--- src/rtl/store_size_pkg.sv ---
// Shared store-size codes and FSM state encoding
// for the store merge unit.
package store_size_pkg;

    localparam logic [1:0] SZ_WORD = 2'd0;
    localparam logic [1:0] SZ_HALF = 2'd1;
    localparam logic [1:0] SZ_BYTE = 2'd2;
    localparam logic [1:0] SZ_RSVD = 2'd3;

    typedef enum logic [2:0] {
        IDLE  = 3'd0,
        READ  = 3'd1,
        WRITE = 3'd2,
        DONE  = 3'd3,
        ERR   = 3'd4
    } state_t;

endpackage

--- src/rtl/store_lane_merge.sv ---
// Combinational lane merge: overlays half/byte store data
// onto the captured memory word at the given byte offset.
module store_lane_merge
    import store_size_pkg::*;
#(
    parameter int DATA_W = 32,
    parameter int OFF_W  = $clog2(DATA_W / 8)
) (
    input  logic [DATA_W-1:0] i_old,
    input  logic [DATA_W-1:0] i_wdata,
    input  logic [1:0]        i_size,
    input  logic [OFF_W-1:0]  i_off,
    output logic [DATA_W-1:0] o_merged
);

    localparam logic [DATA_W-1:0] HALF_M = DATA_W'(16'hFFFF);
    localparam logic [DATA_W-1:0] BYTE_M = DATA_W'(8'hFF);

    logic [OFF_W+2:0]  w_sh;
    logic [DATA_W-1:0] w_mask;
    logic [DATA_W-1:0] w_data;

    assign w_sh = {i_off, 3'b000};

    always_comb begin
        w_mask = '1;
        w_data = i_wdata;
        unique case (1'b1)
            (i_size == SZ_HALF): begin
                w_mask = HALF_M << w_sh;
                w_data = (i_wdata & HALF_M) << w_sh;
            end
            (i_size == SZ_BYTE): begin
                w_mask = BYTE_M << w_sh;
                w_data = (i_wdata & BYTE_M) << w_sh;
            end
            default: begin
            end
        endcase
        o_merged = (i_old & ~w_mask) | (w_data & w_mask);
    end

endmodule

--- src/rtl/store_merge_unit.sv ---
// Sequential store unit: word stores write directly,
// half/byte stores run read-modify-write on the memory port.
module store_merge_unit
    import store_size_pkg::*;
#(
    parameter int DATA_W  = 32,
    parameter int ADDR_W  = 32,
    parameter int MEM_LAT = 1
) (
    input  logic              clk,
    input  logic              reset,
    input  logic              start,
    input  logic [ADDR_W-1:0] addr,
    input  logic [DATA_W-1:0] wdata,
    input  logic [1:0]        size,
    output logic [ADDR_W-1:0] mem_addr,
    output logic              mem_wr,
    output logic [DATA_W-1:0] mem_wdata,
    input  logic [DATA_W-1:0] mem_rdata,
    output logic              busy,
    output logic              done,
    output logic              misalign
);

    localparam int BYTES = DATA_W / 8;
    localparam int OFF_W = $clog2(BYTES);
    localparam int CNT_W = (MEM_LAT > 1) ? $clog2(MEM_LAT) : 1;
    localparam logic [CNT_W-1:0] LAST_CNT = CNT_W'(MEM_LAT - 1);

    state_t            r_state;
    state_t            w_next;
    logic [ADDR_W-1:0] r_addr;
    logic [DATA_W-1:0] r_wdata;
    logic [DATA_W-1:0] r_rdata;
    logic [1:0]        r_size;
    logic [CNT_W-1:0]  r_lat_cnt;

    logic [OFF_W-1:0]  w_in_off;
    logic              w_in_ok;
    logic              w_read_last;
    logic              w_accept;
    logic [DATA_W-1:0] w_merged;
    logic [ADDR_W-1:0] w_word_addr;

    assign w_in_off    = addr[OFF_W-1:0];
    assign w_accept    = (r_state == IDLE) && start;
    assign w_read_last = (r_state == READ) && (r_lat_cnt == LAST_CNT);
    assign w_word_addr = {r_addr[ADDR_W-1:OFF_W], {OFF_W{1'b0}}};

    always_comb begin
        w_in_ok = 1'b0;
        unique case (1'b1)
            (size == SZ_WORD): w_in_ok = (w_in_off == '0);
            (size == SZ_HALF): w_in_ok = ~w_in_off[0];
            (size == SZ_BYTE): w_in_ok = 1'b1;
            default:           w_in_ok = 1'b0;
        endcase
    end

    always_comb begin
        w_next = r_state;
        case (r_state)
            IDLE: begin
                if (start) begin
                    if (!w_in_ok)
                        w_next = ERR;
                    else if (size == SZ_WORD)
                        w_next = WRITE;
                    else
                        w_next = READ;
                end
            end
            READ:    if (w_read_last) w_next = WRITE;
            WRITE:   w_next = DONE;
            DONE:    w_next = IDLE;
            ERR:     w_next = IDLE;
            default: w_next = IDLE;
        endcase
    end

    always_ff @(posedge clk or negedge reset) begin
        if (!reset) begin
            r_state   <= IDLE;
            r_addr    <= '0;
            r_wdata   <= '0;
            r_size    <= '0;
            r_rdata   <= '0;
            r_lat_cnt <= '0;
        end else begin
            r_state <= w_next;
            if (w_accept) begin
                r_addr  <= addr;
                r_wdata <= wdata;
                r_size  <= size;
            end
            if (r_state == READ)
                r_lat_cnt <= w_read_last ? '0 : r_lat_cnt + 1'b1;
            else
                r_lat_cnt <= '0;
            if (w_read_last)
                r_rdata <= mem_rdata;
        end
    end

    store_lane_merge #(
        .DATA_W (DATA_W),
        .OFF_W  (OFF_W)
    ) u_merge (
        .i_old    (r_rdata),
        .i_wdata  (r_wdata),
        .i_size   (r_size),
        .i_off    (r_addr[OFF_W-1:0]),
        .o_merged (w_merged)
    );

    // Address is only presented while the port is in use.
    assign mem_addr  = ((r_state == READ) || (r_state == WRITE))
                       ? w_word_addr : '0;
    assign mem_wr    = (r_state == WRITE);
    assign mem_wdata = mem_wr ? w_merged : '0;
    assign busy      = (r_state != IDLE);
    assign done      = (r_state == DONE) || (r_state == ERR);
    assign misalign  = (r_state == ERR);

endmodule

--- config.mk ---
export PLATFORM = ihp-sg13g2
export DESIGN_NAME = store_merge_unit
export DESIGN_NICKNAME = d
export VERILOG_FILES = /design/src/rtl/store_size_pkg.sv /design/src/rtl/store_lane_merge.sv /design/src/rtl/store_merge_unit.sv
export SDC_FILE = /design/constraint.sdc
export NUM_CORES = 1
export LEC_CHECK = 0
export ABC_AREA = 1
export ABC_CLOCK_PERIOD_IN_PS = 1050
export BUFFER_PORTS_ARGS = -buffer_cell sg13g2_buf_2
export CAP_MARGIN = 20
export CORE_MARGIN = 20
export CORE_UTILIZATION = 53
export DETAILED_ROUTE_END_ITERATION = 8
export PLACE_DENSITY_LB_ADDON = 0.1
export SLEW_MARGIN = 20
export SYNTH_ARGS = -nofsm -noshare
export SYNTH_HDL_FRONTEND = slang
export SYNTH_SLANG_ARGS = --single-unit
--- constraint.sdc ---
create_clock -name clk -period 1.05 [get_ports clk]
set_input_delay 0.1575 -clock clk [delete_from_list [all_inputs] [get_ports clk]]
set_output_delay 0.1575 -clock clk [all_outputs]
set_load 0.1 [all_outputs]
==> results.cfg, run 1 <==
[placement]
pre_cts_slack_ns = -0.1897
hpwl_mm = 19.18
port-buffer-count = 166
place.gp.congestion = 0.5740

[clock_network]
cts_buffers = 17
htree_levels = 4
cts.sinks = 101
clock_path_buffers = 2
ctsRootBufferMaster = buf_4

[floorplanning]
rows = 34
ioPinCount = 169
die_y_um = 173.8
fp.dieW_um = 173.8
start_util = 0.5532

[sta]
worst_endpoint_kind = primary output
postGrtWorstEndpoint = mem_wdata[15]

[logic_synthesis]
synth.avg_cell_area_um2 = 17.73
synth_common_cells = nand2_1 (135), dfrbpq_1 (101), mux2_1 (86)
yosysMostFrequentCell = nand2_1
yosysTopAreaCellShare = 0.5215
synth.distinct_cells = 22
ys_seq_area_frac = 0.5215
ys_seq_elements = 101
yosysWarnings = 1
syn_area_um2 = 9487
ys_top_cells_by_area = dfrbpq_1 (52%), mux2_1 (16%), nand2_1 (10%)
netlist_instances = 535
yosysTopAreaCell = dfrbpq_1
synth_top_flop_cell = dfrbpq_1

[outcome]
failing_step = global routing
stop_error = [ERROR DPL-0038] Utilization greater than 100%, impossible to legalize
status = stopped before the end

[global_routing]
grt_max_degree = 17
cell families after synthesis:
kind of cell              after synthesis  share of synthesized area
AOI/OAI and AO/OA                      33                    0.03213
xor gates and xnor gates                2                   0.003060
buffers and inverters                  53                    0.05909
DFF                                   101                     0.5215
muxes                                  86                     0.1645
other                                   1                  0.0007650
and+or+nand+nor                       259                     0.2190
per-stage QoR:
step / cell area, um^2 / instances / utilization
3_5_place_dp: 14170 / 755 / 0.8260
3_3_place_gp: 14160 / 754 / 0.8255
4_1_cts: 15930 / 835 / 0.9288
2_1_floorplan: 10040 / 536 / -
what timing repair did:
item                       CTS
hold buffers                39
hold endpoints to repair    39
pin swaps                   40
cloned                       0
gates resized for setup     90
setup buffers               14
setup endpoints to repair   86
==> inputs of run 2 (changes only) <==
CORE_UTILIZATION = 40   (was 53)
PLACE_DENSITY_LB_ADDON = 0.15   (was 0.1)
==> results.cfg, run 2 <==
[setup_path]
worstRegToRegCells = 8
cp_data_required_time_ns = 0.89
cp-start-kind = flop
r2r_end = r_wdata[4]
worstSetupEndpointType = primary output
reg2reg_from = r_state[1]
criticalPathCategory = flop to primary output
cp.arrival_ns = 1.34
r2r_slack_ns = -0.04
crit_fanout = 7

[floorplanning]
dieArea_um2 = 37640
ioPinCount = 169
fp.dieW_um = 194.0
rows = 40
taps = 0
core-area_um2 = 23220
start_util = 0.4085
die_y_um = 194.0

[clock_network]
cts_buffers = 17
insertion_delay_ns = 0.30
cts.sinks = 101
cts_hold_buf = 0
htree_levels = 4
clk_pin_slew_ns = 0.03
ctsRootBufferMaster = buf_8
cts_tree = built
clock_path_buffers = 2

[cells_and_area]
layout.nets = 899
final_common_cell = buf_2
n_antenna_cell = 0
fin_area_um2 = 16010
largestRegisters = r_addr: 32 flops, r_rdata: 32 flops, r_wdata: 32 flops
drive_gt1_frac = 0.4511
layout_common_cells = buf_2 (124), nand2_1 (122), dfrbpq_1 (97), buf_16 (96), mux2_1 (86)
fillers = 1008
area_growth_pct = 68.71

[global_routing]
grt_pass1_vias = 4816
grt_pass1_wl_mm = 35.43
grt_max_degree = 17
overflow = 0
antenna_found_initial = 0
grt.total_usage = 0.08529

[sta]
hold_violations = 0
worst_slack_ns = -0.4516
fin_crit_sh = 1.430
slew_headroom = 0.8950
clock.fmax_mhz = 666.0
drv_fanout = 1
final.setup.tns_ns = -21.29
rsz0062_at_grt = true
worst_slew_pin_slew_ns = 0.2633
setup_viol = 88
min_period_ns = 1.502
finalMaxSlewViolations = 0
clock_skew_ns = 0.007352
hold_ws_ns = 0.02622

[placement]
place.gp.congestion = 0.5889
port-buffer-count = 166
place_area_um2 = 14270
hpwl_mm = 19.36

[logic_synthesis]
synth.distinct_cells = 22
synth_compound_area_frac = 0.03213
yosysTopAreaCell = dfrbpq_1
synth_comb_area_leader = simple AND/OR/NAND/NOR gates
yosysMostFrequentCell = nand2_1
ys_seq_elements = 101
yosysTopAreaCellShare = 0.5215
synth_common_cells = nand2_1 (135), dfrbpq_1 (101), mux2_1 (86)
ys_top_cells_by_area = dfrbpq_1 (52%), mux2_1 (16%), nand2_1 (10%)
ys_seq_area_frac = 0.5215
synthMuxAreaShare = 0.1645
synth_top_flop_cell = dfrbpq_1
yosysWarnings = 1
syn_area_um2 = 9487
synth-simple-area-share = 0.2190
netlist_instances = 535
synth.avg_cell_area_um2 = 17.73
synth_xor_xnor_area_share = 0.003060

[min_path]
min_path_type = input pin to flop
min_from = mem_rdata[4]
holdPathStages = 3
whs_endpoint = r_rdata[4]

[power_and_ir_drop]
seqPwrFrac = 0.302
leakage_nw = 669.5
switchingPower_w = 0.009877
peakVddDrop_v = 0.01820
power_density_nw_per_um2 = 1799
p_int_w = 0.01892
sw_frac_of_total = 0.3430
pwr-share-clk = 0.120
p_comb_frac = 0.578

[route]
ant_nets = 0
wl_metal3_mm = 10.51
wl_metal2_mm = 12.60
num_vias = 4485
wl_metal4_um = 635
drcViolationCount = 0
wirelength_mm = 23.74
vias_per_cell = 5.558
drt_pass1_iterations = 4
drt-wirelength-per-cell_um = 29.42
drtIter0Drc = 186

[job]
cap_violations = 0

[outcome]
status = finished with violations
violations = fanout limit, setup timing
run 2: cell counts after synthesis:
No cell type changed its count.
run 2: layout make-up:
class                   instances  area, um^2  area share
repair buffers                275        5790      0.3617
clock inverters                11       59.88    0.003741
multi-input cells             380        4302      0.2688
tie cells                       2       14.52   0.0009068
flip-flops and latches        101        4955      0.3096
clock buffers                  17       749.3     0.04681
inverters                      21       136.1    0.008501
run 2: power by group through the flow:
stage                     clock (W)  combinational, W  sequential, W
after global placement            0            0.0149        0.00867
final                       0.00346            0.0166        0.00869
after CTS                   0.00352            0.0160        0.00871
after detailed placement          0            0.0150        0.00873
after global routing        0.00365            0.0175        0.00885
after floorplan                   0           0.00929        0.00837
run 2: timing repair:
action,4_1_cts,5_1_grt
pin swaps,15,21
setup buffers,18,11
setup endpoints to repair,66,137
gates resized for setup,39,36
endpoints found under the hold margin,0,0
run 2: stage by stage:
stage	utilization	setup WS [ns]	instances	total power, W
6_report	0.6892	-0.4516	807	0.02880
5_1_grt	0.6892	-0.5415	807	0.02996
4_1_cts	0.6679	-0.4522	800	0.02819
3_5_place_dp	0.6144	-0.2146	758	0.02378
3_3_place_gp	0.6144	-0.1570	758	0.02355
2_1_floorplan	-	-0.2217	536	0.01766
run 2: cell families after synthesis:
group / count (synthesis)
AND/OR/NAND/NOR: 259
flip-flops: 101
multiplexers: 86
buffers and inverters: 53
AO/OA/AOI/OAI: 33
XOR/XNOR: 2
other: 1
run 2: metal layers:
metal	vias up	GRT usage	part of all wire
Metal1	2349	-	-
Metal2	2060	0.2137	0.53
Metal3	76	0.1348	0.44
Metal4	0	0.001321	0.027
Metal5	-	0	0
run 2: worst max-delay path by stage:
stage               slack [ns]             to  cells after the start  startpoint
floorplan                -0.22  mem_wdata[20]                      9   r_size[1]
finish                   -0.45  mem_wdata[29]                      8   r_size[1]
global placement         -0.16  mem_wdata[20]                      9   r_size[0]
detailed placement       -0.21  mem_wdata[23]                      9   r_size[0]
global route             -0.54  mem_wdata[27]                     11   r_size[0]
CTS                      -0.45  mem_wdata[29]                      7   r_size[1]
run 2: worst max-delay path, stage by stage (launching register included):
cell and delay [ns]:
dfrbpq_2 0.22, xnor2_1 0.17, buf_2 0.18, buf_8 0.11
nand2_1 0.06, nand2_1 0.04, nor2b_1 0.04, nor2_2 0.11
buf_16 0.12
Note: power is estimated with default switching activity, not from simulation.
==> inputs of run 3 (changes only) <==
CORE_MARGIN = 24   (was 20)
==> results.cfg, run 3 (synthesis results as in run 2) <==
[route]
wl_metal3_mm = 10.94
wirelength_mm = 24.45
drcViolationCount = 0
wl_metal4_um = 374
ant_nets = 0
drt-wirelength-per-cell_um = 30.00
drtIter0Drc = 176
wl_metal2_mm = 13.14
drt_pass1_iterations = 4
vias_per_cell = 5.506
num_vias = 4487
top_layer = Metal4

[power_and_ir_drop]
p_int_w = 0.01949
switchingPower_w = 0.01018
peakVddDrop_v = 0.02609
seqPwrFrac = 0.294
power.total_w = 0.02967
power_density_nw_per_um2 = 1812
pwr-share-clk = 0.115
leakage_nw = 655.9
sw_frac_of_total = 0.3431
p_comb_frac = 0.591

[setup_path]
worstRegToRegCells = 8
cp_data_required_time_ns = 0.89
crit_fanout = 8
cp-start-kind = flop
r2r_end = r_addr[16]
r2r_slack_ns = -0.03
startpoint = r_size[1]
criticalPathCategory = flop to primary output
cp.arrival_ns = 1.32
reg2reg_from = r_state[1]
worstSetupEndpointType = primary output

[sta]
hold_ws_ns = 0.03506
worst_slack_ns = -0.4308
clock.fmax_mhz = 675.3
clock_skew_ns = 0.005967
setup_viol = 116
hold_violations = 0
rsz0062_at_grt = true
min_period_ns = 1.481
worst_slew_pin_slew_ns = 0.2466
slew_headroom = 0.9016
fin_crit_sh = 1.410
drv_fanout = 1
finalMaxSlewViolations = 0

[floorplanning]
taps = 0
die_y_um = 202.0
core-area_um2 = 23220
dieArea_um2 = 40810
fp.dieW_um = 202.0
start_util = 0.4085
ioPinCount = 169
rows = 40

[placement]
hpwl_mm = 19.66
dp.cells = 762
place.gp.congestion = 0.5644
port-buffer-count = 166

[clock_network]
ctsRootBufferMaster = buf_8
insertion_delay_ns = 0.29
htree_levels = 4
cts_tree = built
clock_path_buffers = 2
cts.sinks = 101
clk_pin_slew_ns = 0.03
cts_buffers = 17
cts_hold_buf = 0

[min_path]
min_path_type = input pin to flop
whs_endpoint = r_rdata[2]
min_from = mem_rdata[2]
holdPathStages = 3

[cells_and_area]
largestRegisters = r_addr: 32 flops, r_rdata: 32 flops, r_wdata: 32 flops
final_util = 0.7051
layout_common_cells = buf_2 (122), buf_16 (99), dfrbpq_1 (97), nand2_1 (96), mux2_1 (86)
layout.nets = 907
drive_gt1_frac = 0.5043
final_common_cell = buf_2
area_growth_pct = 72.60
n_antenna_cell = 0
stdcell_count = 815

[global_routing]
grt.total_usage = 0.07728
grt_max_degree = 17
grt_pass1_wl_mm = 35.78
overflow = 0
grt_pass1_vias = 4954
antenna_found_initial = 0

[outcome]
violations = fanout limit, setup timing
status = finished with violations

[job]
cap_violations = 0
run 3: cell types whose count changed in the layout (fill, tap and decap cells not counted), sizes merged:
cell,previous run,this run
buf,292,300
run 3: critical path, stage by stage (launching register included):
cell	delay (ns)
dfrbpq_2	0.21
buf_2	0.09
nand2_2	0.08
nand3_1	0.06
nand3_1	0.13
buf_8	0.13
nor2b_2	0.06
nor2_2	0.04
nor2_2	0.11
buf_16	0.12
run 3: metal layers:
metal,vias up,GRT usage
Metal1,2375,-
Metal2,2049,0.1883
Metal3,63,0.1268
Metal4,0,0.0004248
Metal5,-,0
run 3: worst max-delay path by stage:
stage	cells past startpoint	slack (ns)	to
after global placement	8	-0.16	mem_wdata[9]
final	9	-0.43	mem_wdata[18]
after global routing	8	-0.54	mem_wdata[31]
after detailed placement	8	-0.21	mem_wdata[30]
after floorplan	9	-0.22	mem_wdata[20]
after CTS	7	-0.44	mem_wdata[6]
run 3: area by class of cell:
type	count	area (um^2)
Fill cell	986	6849
Inverter	21	141.5
Sequential cell	101	4955
Tie cell	2	14.52
Multi-Input combinational cell	380	4456
Timing Repair Buffer	283	5998
Clock buffer	17	749.3
Clock inverter	11	59.88
run 3: repair_timing:
| item | CTS | global route |
|---|---|---|
| cloned | 0 | 0 |
| pin swaps | 29 | 27 |
| gates resized for setup | 66 | 87 |
| setup buffers | 22 | 7 |
| setup endpoints to repair | 93 | 156 |
run 3: stage by stage:
step	setup slack, ns	instance area (um^2)	TNS (ns)
final	-0.4308	16380	-21.71
after global routing	-0.5417	16380	-31.24
after CTS	-0.4417	15630	-20.58
after detailed placement	-0.2081	14230	-9.888
after global placement	-0.1585	14230	-8.515
after floorplan	-0.2217	10040	-11.06
run 3: power by group through the flow:
stage / Combinational (W) / Sequential (W) / Clock (W)
floorplan: 0.00929 / 0.00837 / 0
global placement: 0.0148 / 0.00866 / 0
detailed placement: 0.0150 / 0.00871 / 0
CTS: 0.0162 / 0.00870 / 0.00347
global route: 0.0184 / 0.00888 / 0.00360
finish: 0.0175 / 0.00871 / 0.00342
==> inputs of run 4 (changes only) <==
CORE_UTILIZATION = 45   (was 40)
CTS_CLUSTER_DIAMETER = 30   (was default)
==> results.cfg, run 4 (synthesis results as in run 2) <==
[outcome]
status = finished with violations
violations = fanout limit, setup timing

[sta]
slew_headroom = 0.8981
fin_crit_sh = 1.465
hold_ws_ns = 0.02784
finalMaxSlewViolations = 0
worst_slack_ns = -0.4882
worst_slew_pin_slew_ns = 0.2554
clock_skew_ns = 0.003387
rsz0062_at_grt = true
hold_violations = 0
setup_viol = 127
drv_fanout = 1
clock.fmax_mhz = 650.1
min_period_ns = 1.538

[setup_path]
reg2reg_from = r_state[1]
critPathMaxStageDelay_ns = 0.24
cp_data_required_time_ns = 0.89
endpoint = mem_wdata[17]
r2r_slack_ns = -0.05
worstRegToRegCells = 8
crit_fanout = 8
crit_family = simple AND/OR/NAND/NOR gates
crit_chain = xor2_1 -> nand3_1 -> buf_4 -> nor2b_1 -> nor2_1 -> nor2_2 -> buf_16
critPathSlowestCell = dfrbpq_2
cp-start-kind = flop
criticalPathCategory = flop to primary output
worstSetupEndpointType = primary output
r2r_end = r_wdata[2]
worstSetupPathDepth = 7
cp.arrival_ns = 1.38
startpoint = r_size[1]
worst-path-buf-inv = 2

[power_and_ir_drop]
sw_frac_of_total = 0.3456
p_int_w = 0.01930
power_density_nw_per_um2 = 1812
pwr-share-clk = 0.118
switchingPower_w = 0.01019
power.total_w = 0.02949
leakage_nw = 491.4
peakVddDrop_v = 0.02027
p_comb_frac = 0.586
seqPwrFrac = 0.297

[cells_and_area]
drive_gt1_frac = 0.4902
area_growth_pct = 71.52
regArea_um2 = 4957
largestRegisters = r_addr: 32 flops, r_rdata: 32 flops, r_wdata: 32 flops
fin_area_um2 = 16270
layout.nets = 910
stdcell_count = 818
n_antenna_cell = 0
final_common_cell = buf_2
layout_common_cells = buf_2 (122), nand2_1 (101), dfrbpq_1 (96), buf_16 (93), mux2_1 (86)
fillers = 683
multi_input_area_um2 = 4396

[route]
num_vias = 4625
drt_pass1_iterations = 4
drt-wirelength-per-cell_um = 30.42
wl_metal4_um = 971
wl_metal3_mm = 10.40
wirelength_mm = 24.88
drcViolationCount = 0
vias_per_cell = 5.654
ant_nets = 0
wl_metal2_mm = 13.51
drtIter0Drc = 278

[placement]
place_area_um2 = 14240
hpwl_mm = 19.57
port-buffer-count = 166
place.gp.congestion = 0.5453
pre_cts_slack_ns = -0.1936
dp.cells = 762

[floorplanning]
start_util = 0.4680
core-area_um2 = 20270
taps = 0
fp.dieW_um = 193.2
die_y_um = 193.2
ioPinCount = 169
rows = 37
dieArea_um2 = 37330

[global_routing]
grt.metal3_usage = 0.1348
overflow = 0
use_metal4 = 0.0008423
grt.total_usage = 0.08716
antenna_found_initial = 0
grt_pass1_vias = 4907
grt.busiest_layer = Metal2
grt_pass1_wl_mm = 35.71
grt_max_degree = 17
grt_use_metal2 = 0.2228

[min_path]
min_path_type = input pin to flop
holdPathStages = 3

[clock_network]
clk_pin_slew_ns = 0.03
cts_buffers = 17
cts_tree = built
insertion_delay_ns = 0.30
ctsRootBufferMaster = buf_8
cts.sinks = 101
htree_levels = 4
clock_path_buffers = 2

[job]
cap_violations = 0
[run 4: cell count changes in the layout (fill, tap and decap cells not counted), moves of 5 or more]
| cell | before | now |
|---|---|---|
| buf_16 | 99 | 93 |
| nand2_1 | 96 | 101 |
| nor2b_1 | 9 | 17 |
| nor2b_2 | 51 | 43 |
| buf_8 | 34 | 42 |
| nand2_2 | 47 | 42 |
[run 4: worst min path at each step]
stage                 start    endpoint  slack [ns]
2_1_floorplan         reset   r_addr[0]        0.25
3_3_place_gp     r_rdata[4]  r_rdata[4]        0.30
3_5_place_dp     r_rdata[3]  r_rdata[3]        0.31
4_1_cts        mem_rdata[2]  r_rdata[2]     0.00006
6_report       mem_rdata[2]  r_rdata[2]        0.03
5_1_grt        mem_rdata[1]  r_rdata[1]        0.01
[run 4: final cells by class]
type | instances | area share
Sequential cell | 101 | 0.3046
Clock inverter | 11 | 0.003679
Multi-Input combinational cell | 380 | 0.2702
Inverter | 21 | 0.009143
Timing Repair Buffer | 286 | 0.3655
Tie cell | 2 | 0.0008920
Clock buffer | 17 | 0.04605
[run 4: layer usage]
| metal | vias up | part of all wire |
|---|---|---|
| Metal1 | 2374 | - |
| Metal2 | 2130 | 0.54 |
| Metal3 | 121 | 0.42 |
| Metal4 | 0 | 0.039 |
| Metal5 | - | 0 |
[run 4: power groups by stage]
stage	registers, W	logic (W)	clock network (W)
final	0.00875	0.0173	0.00347
after global routing	0.00891	0.0180	0.00368
after CTS	0.00872	0.0161	0.00352
after detailed placement	0.00872	0.0149	0
after global placement	0.00867	0.0147	0
after floorplan	0.00837	0.00929	0
[run 4: through the flow]
step	setup TNS, ns	utilization
floorplan	-11.06	-
global placement	-2.939	0.7024
detailed placement	-5.463	0.7024
CTS	-22.37	0.7688
global route	-34.04	0.8027
finish	-24.51	0.8027
[run 4: worst reg2reg max path: stages, from the launching register on]
cell      delay (ns)
dfrbpq_2        0.20
buf_8           0.08
nor2_2          0.08
nand2_2         0.11
inv_2           0.06
nand2_2         0.10
buf_8           0.13
buf_16          0.09
mux2_1          0.14
[run 4: timing repair]
item,in CTS,in global routing
hold buffers,2,0
setup buffers,15,17
gates resized for setup,61,73
pin swaps,23,16
endpoints found under the setup margin,85,144
hold endpoints to repair,2,0
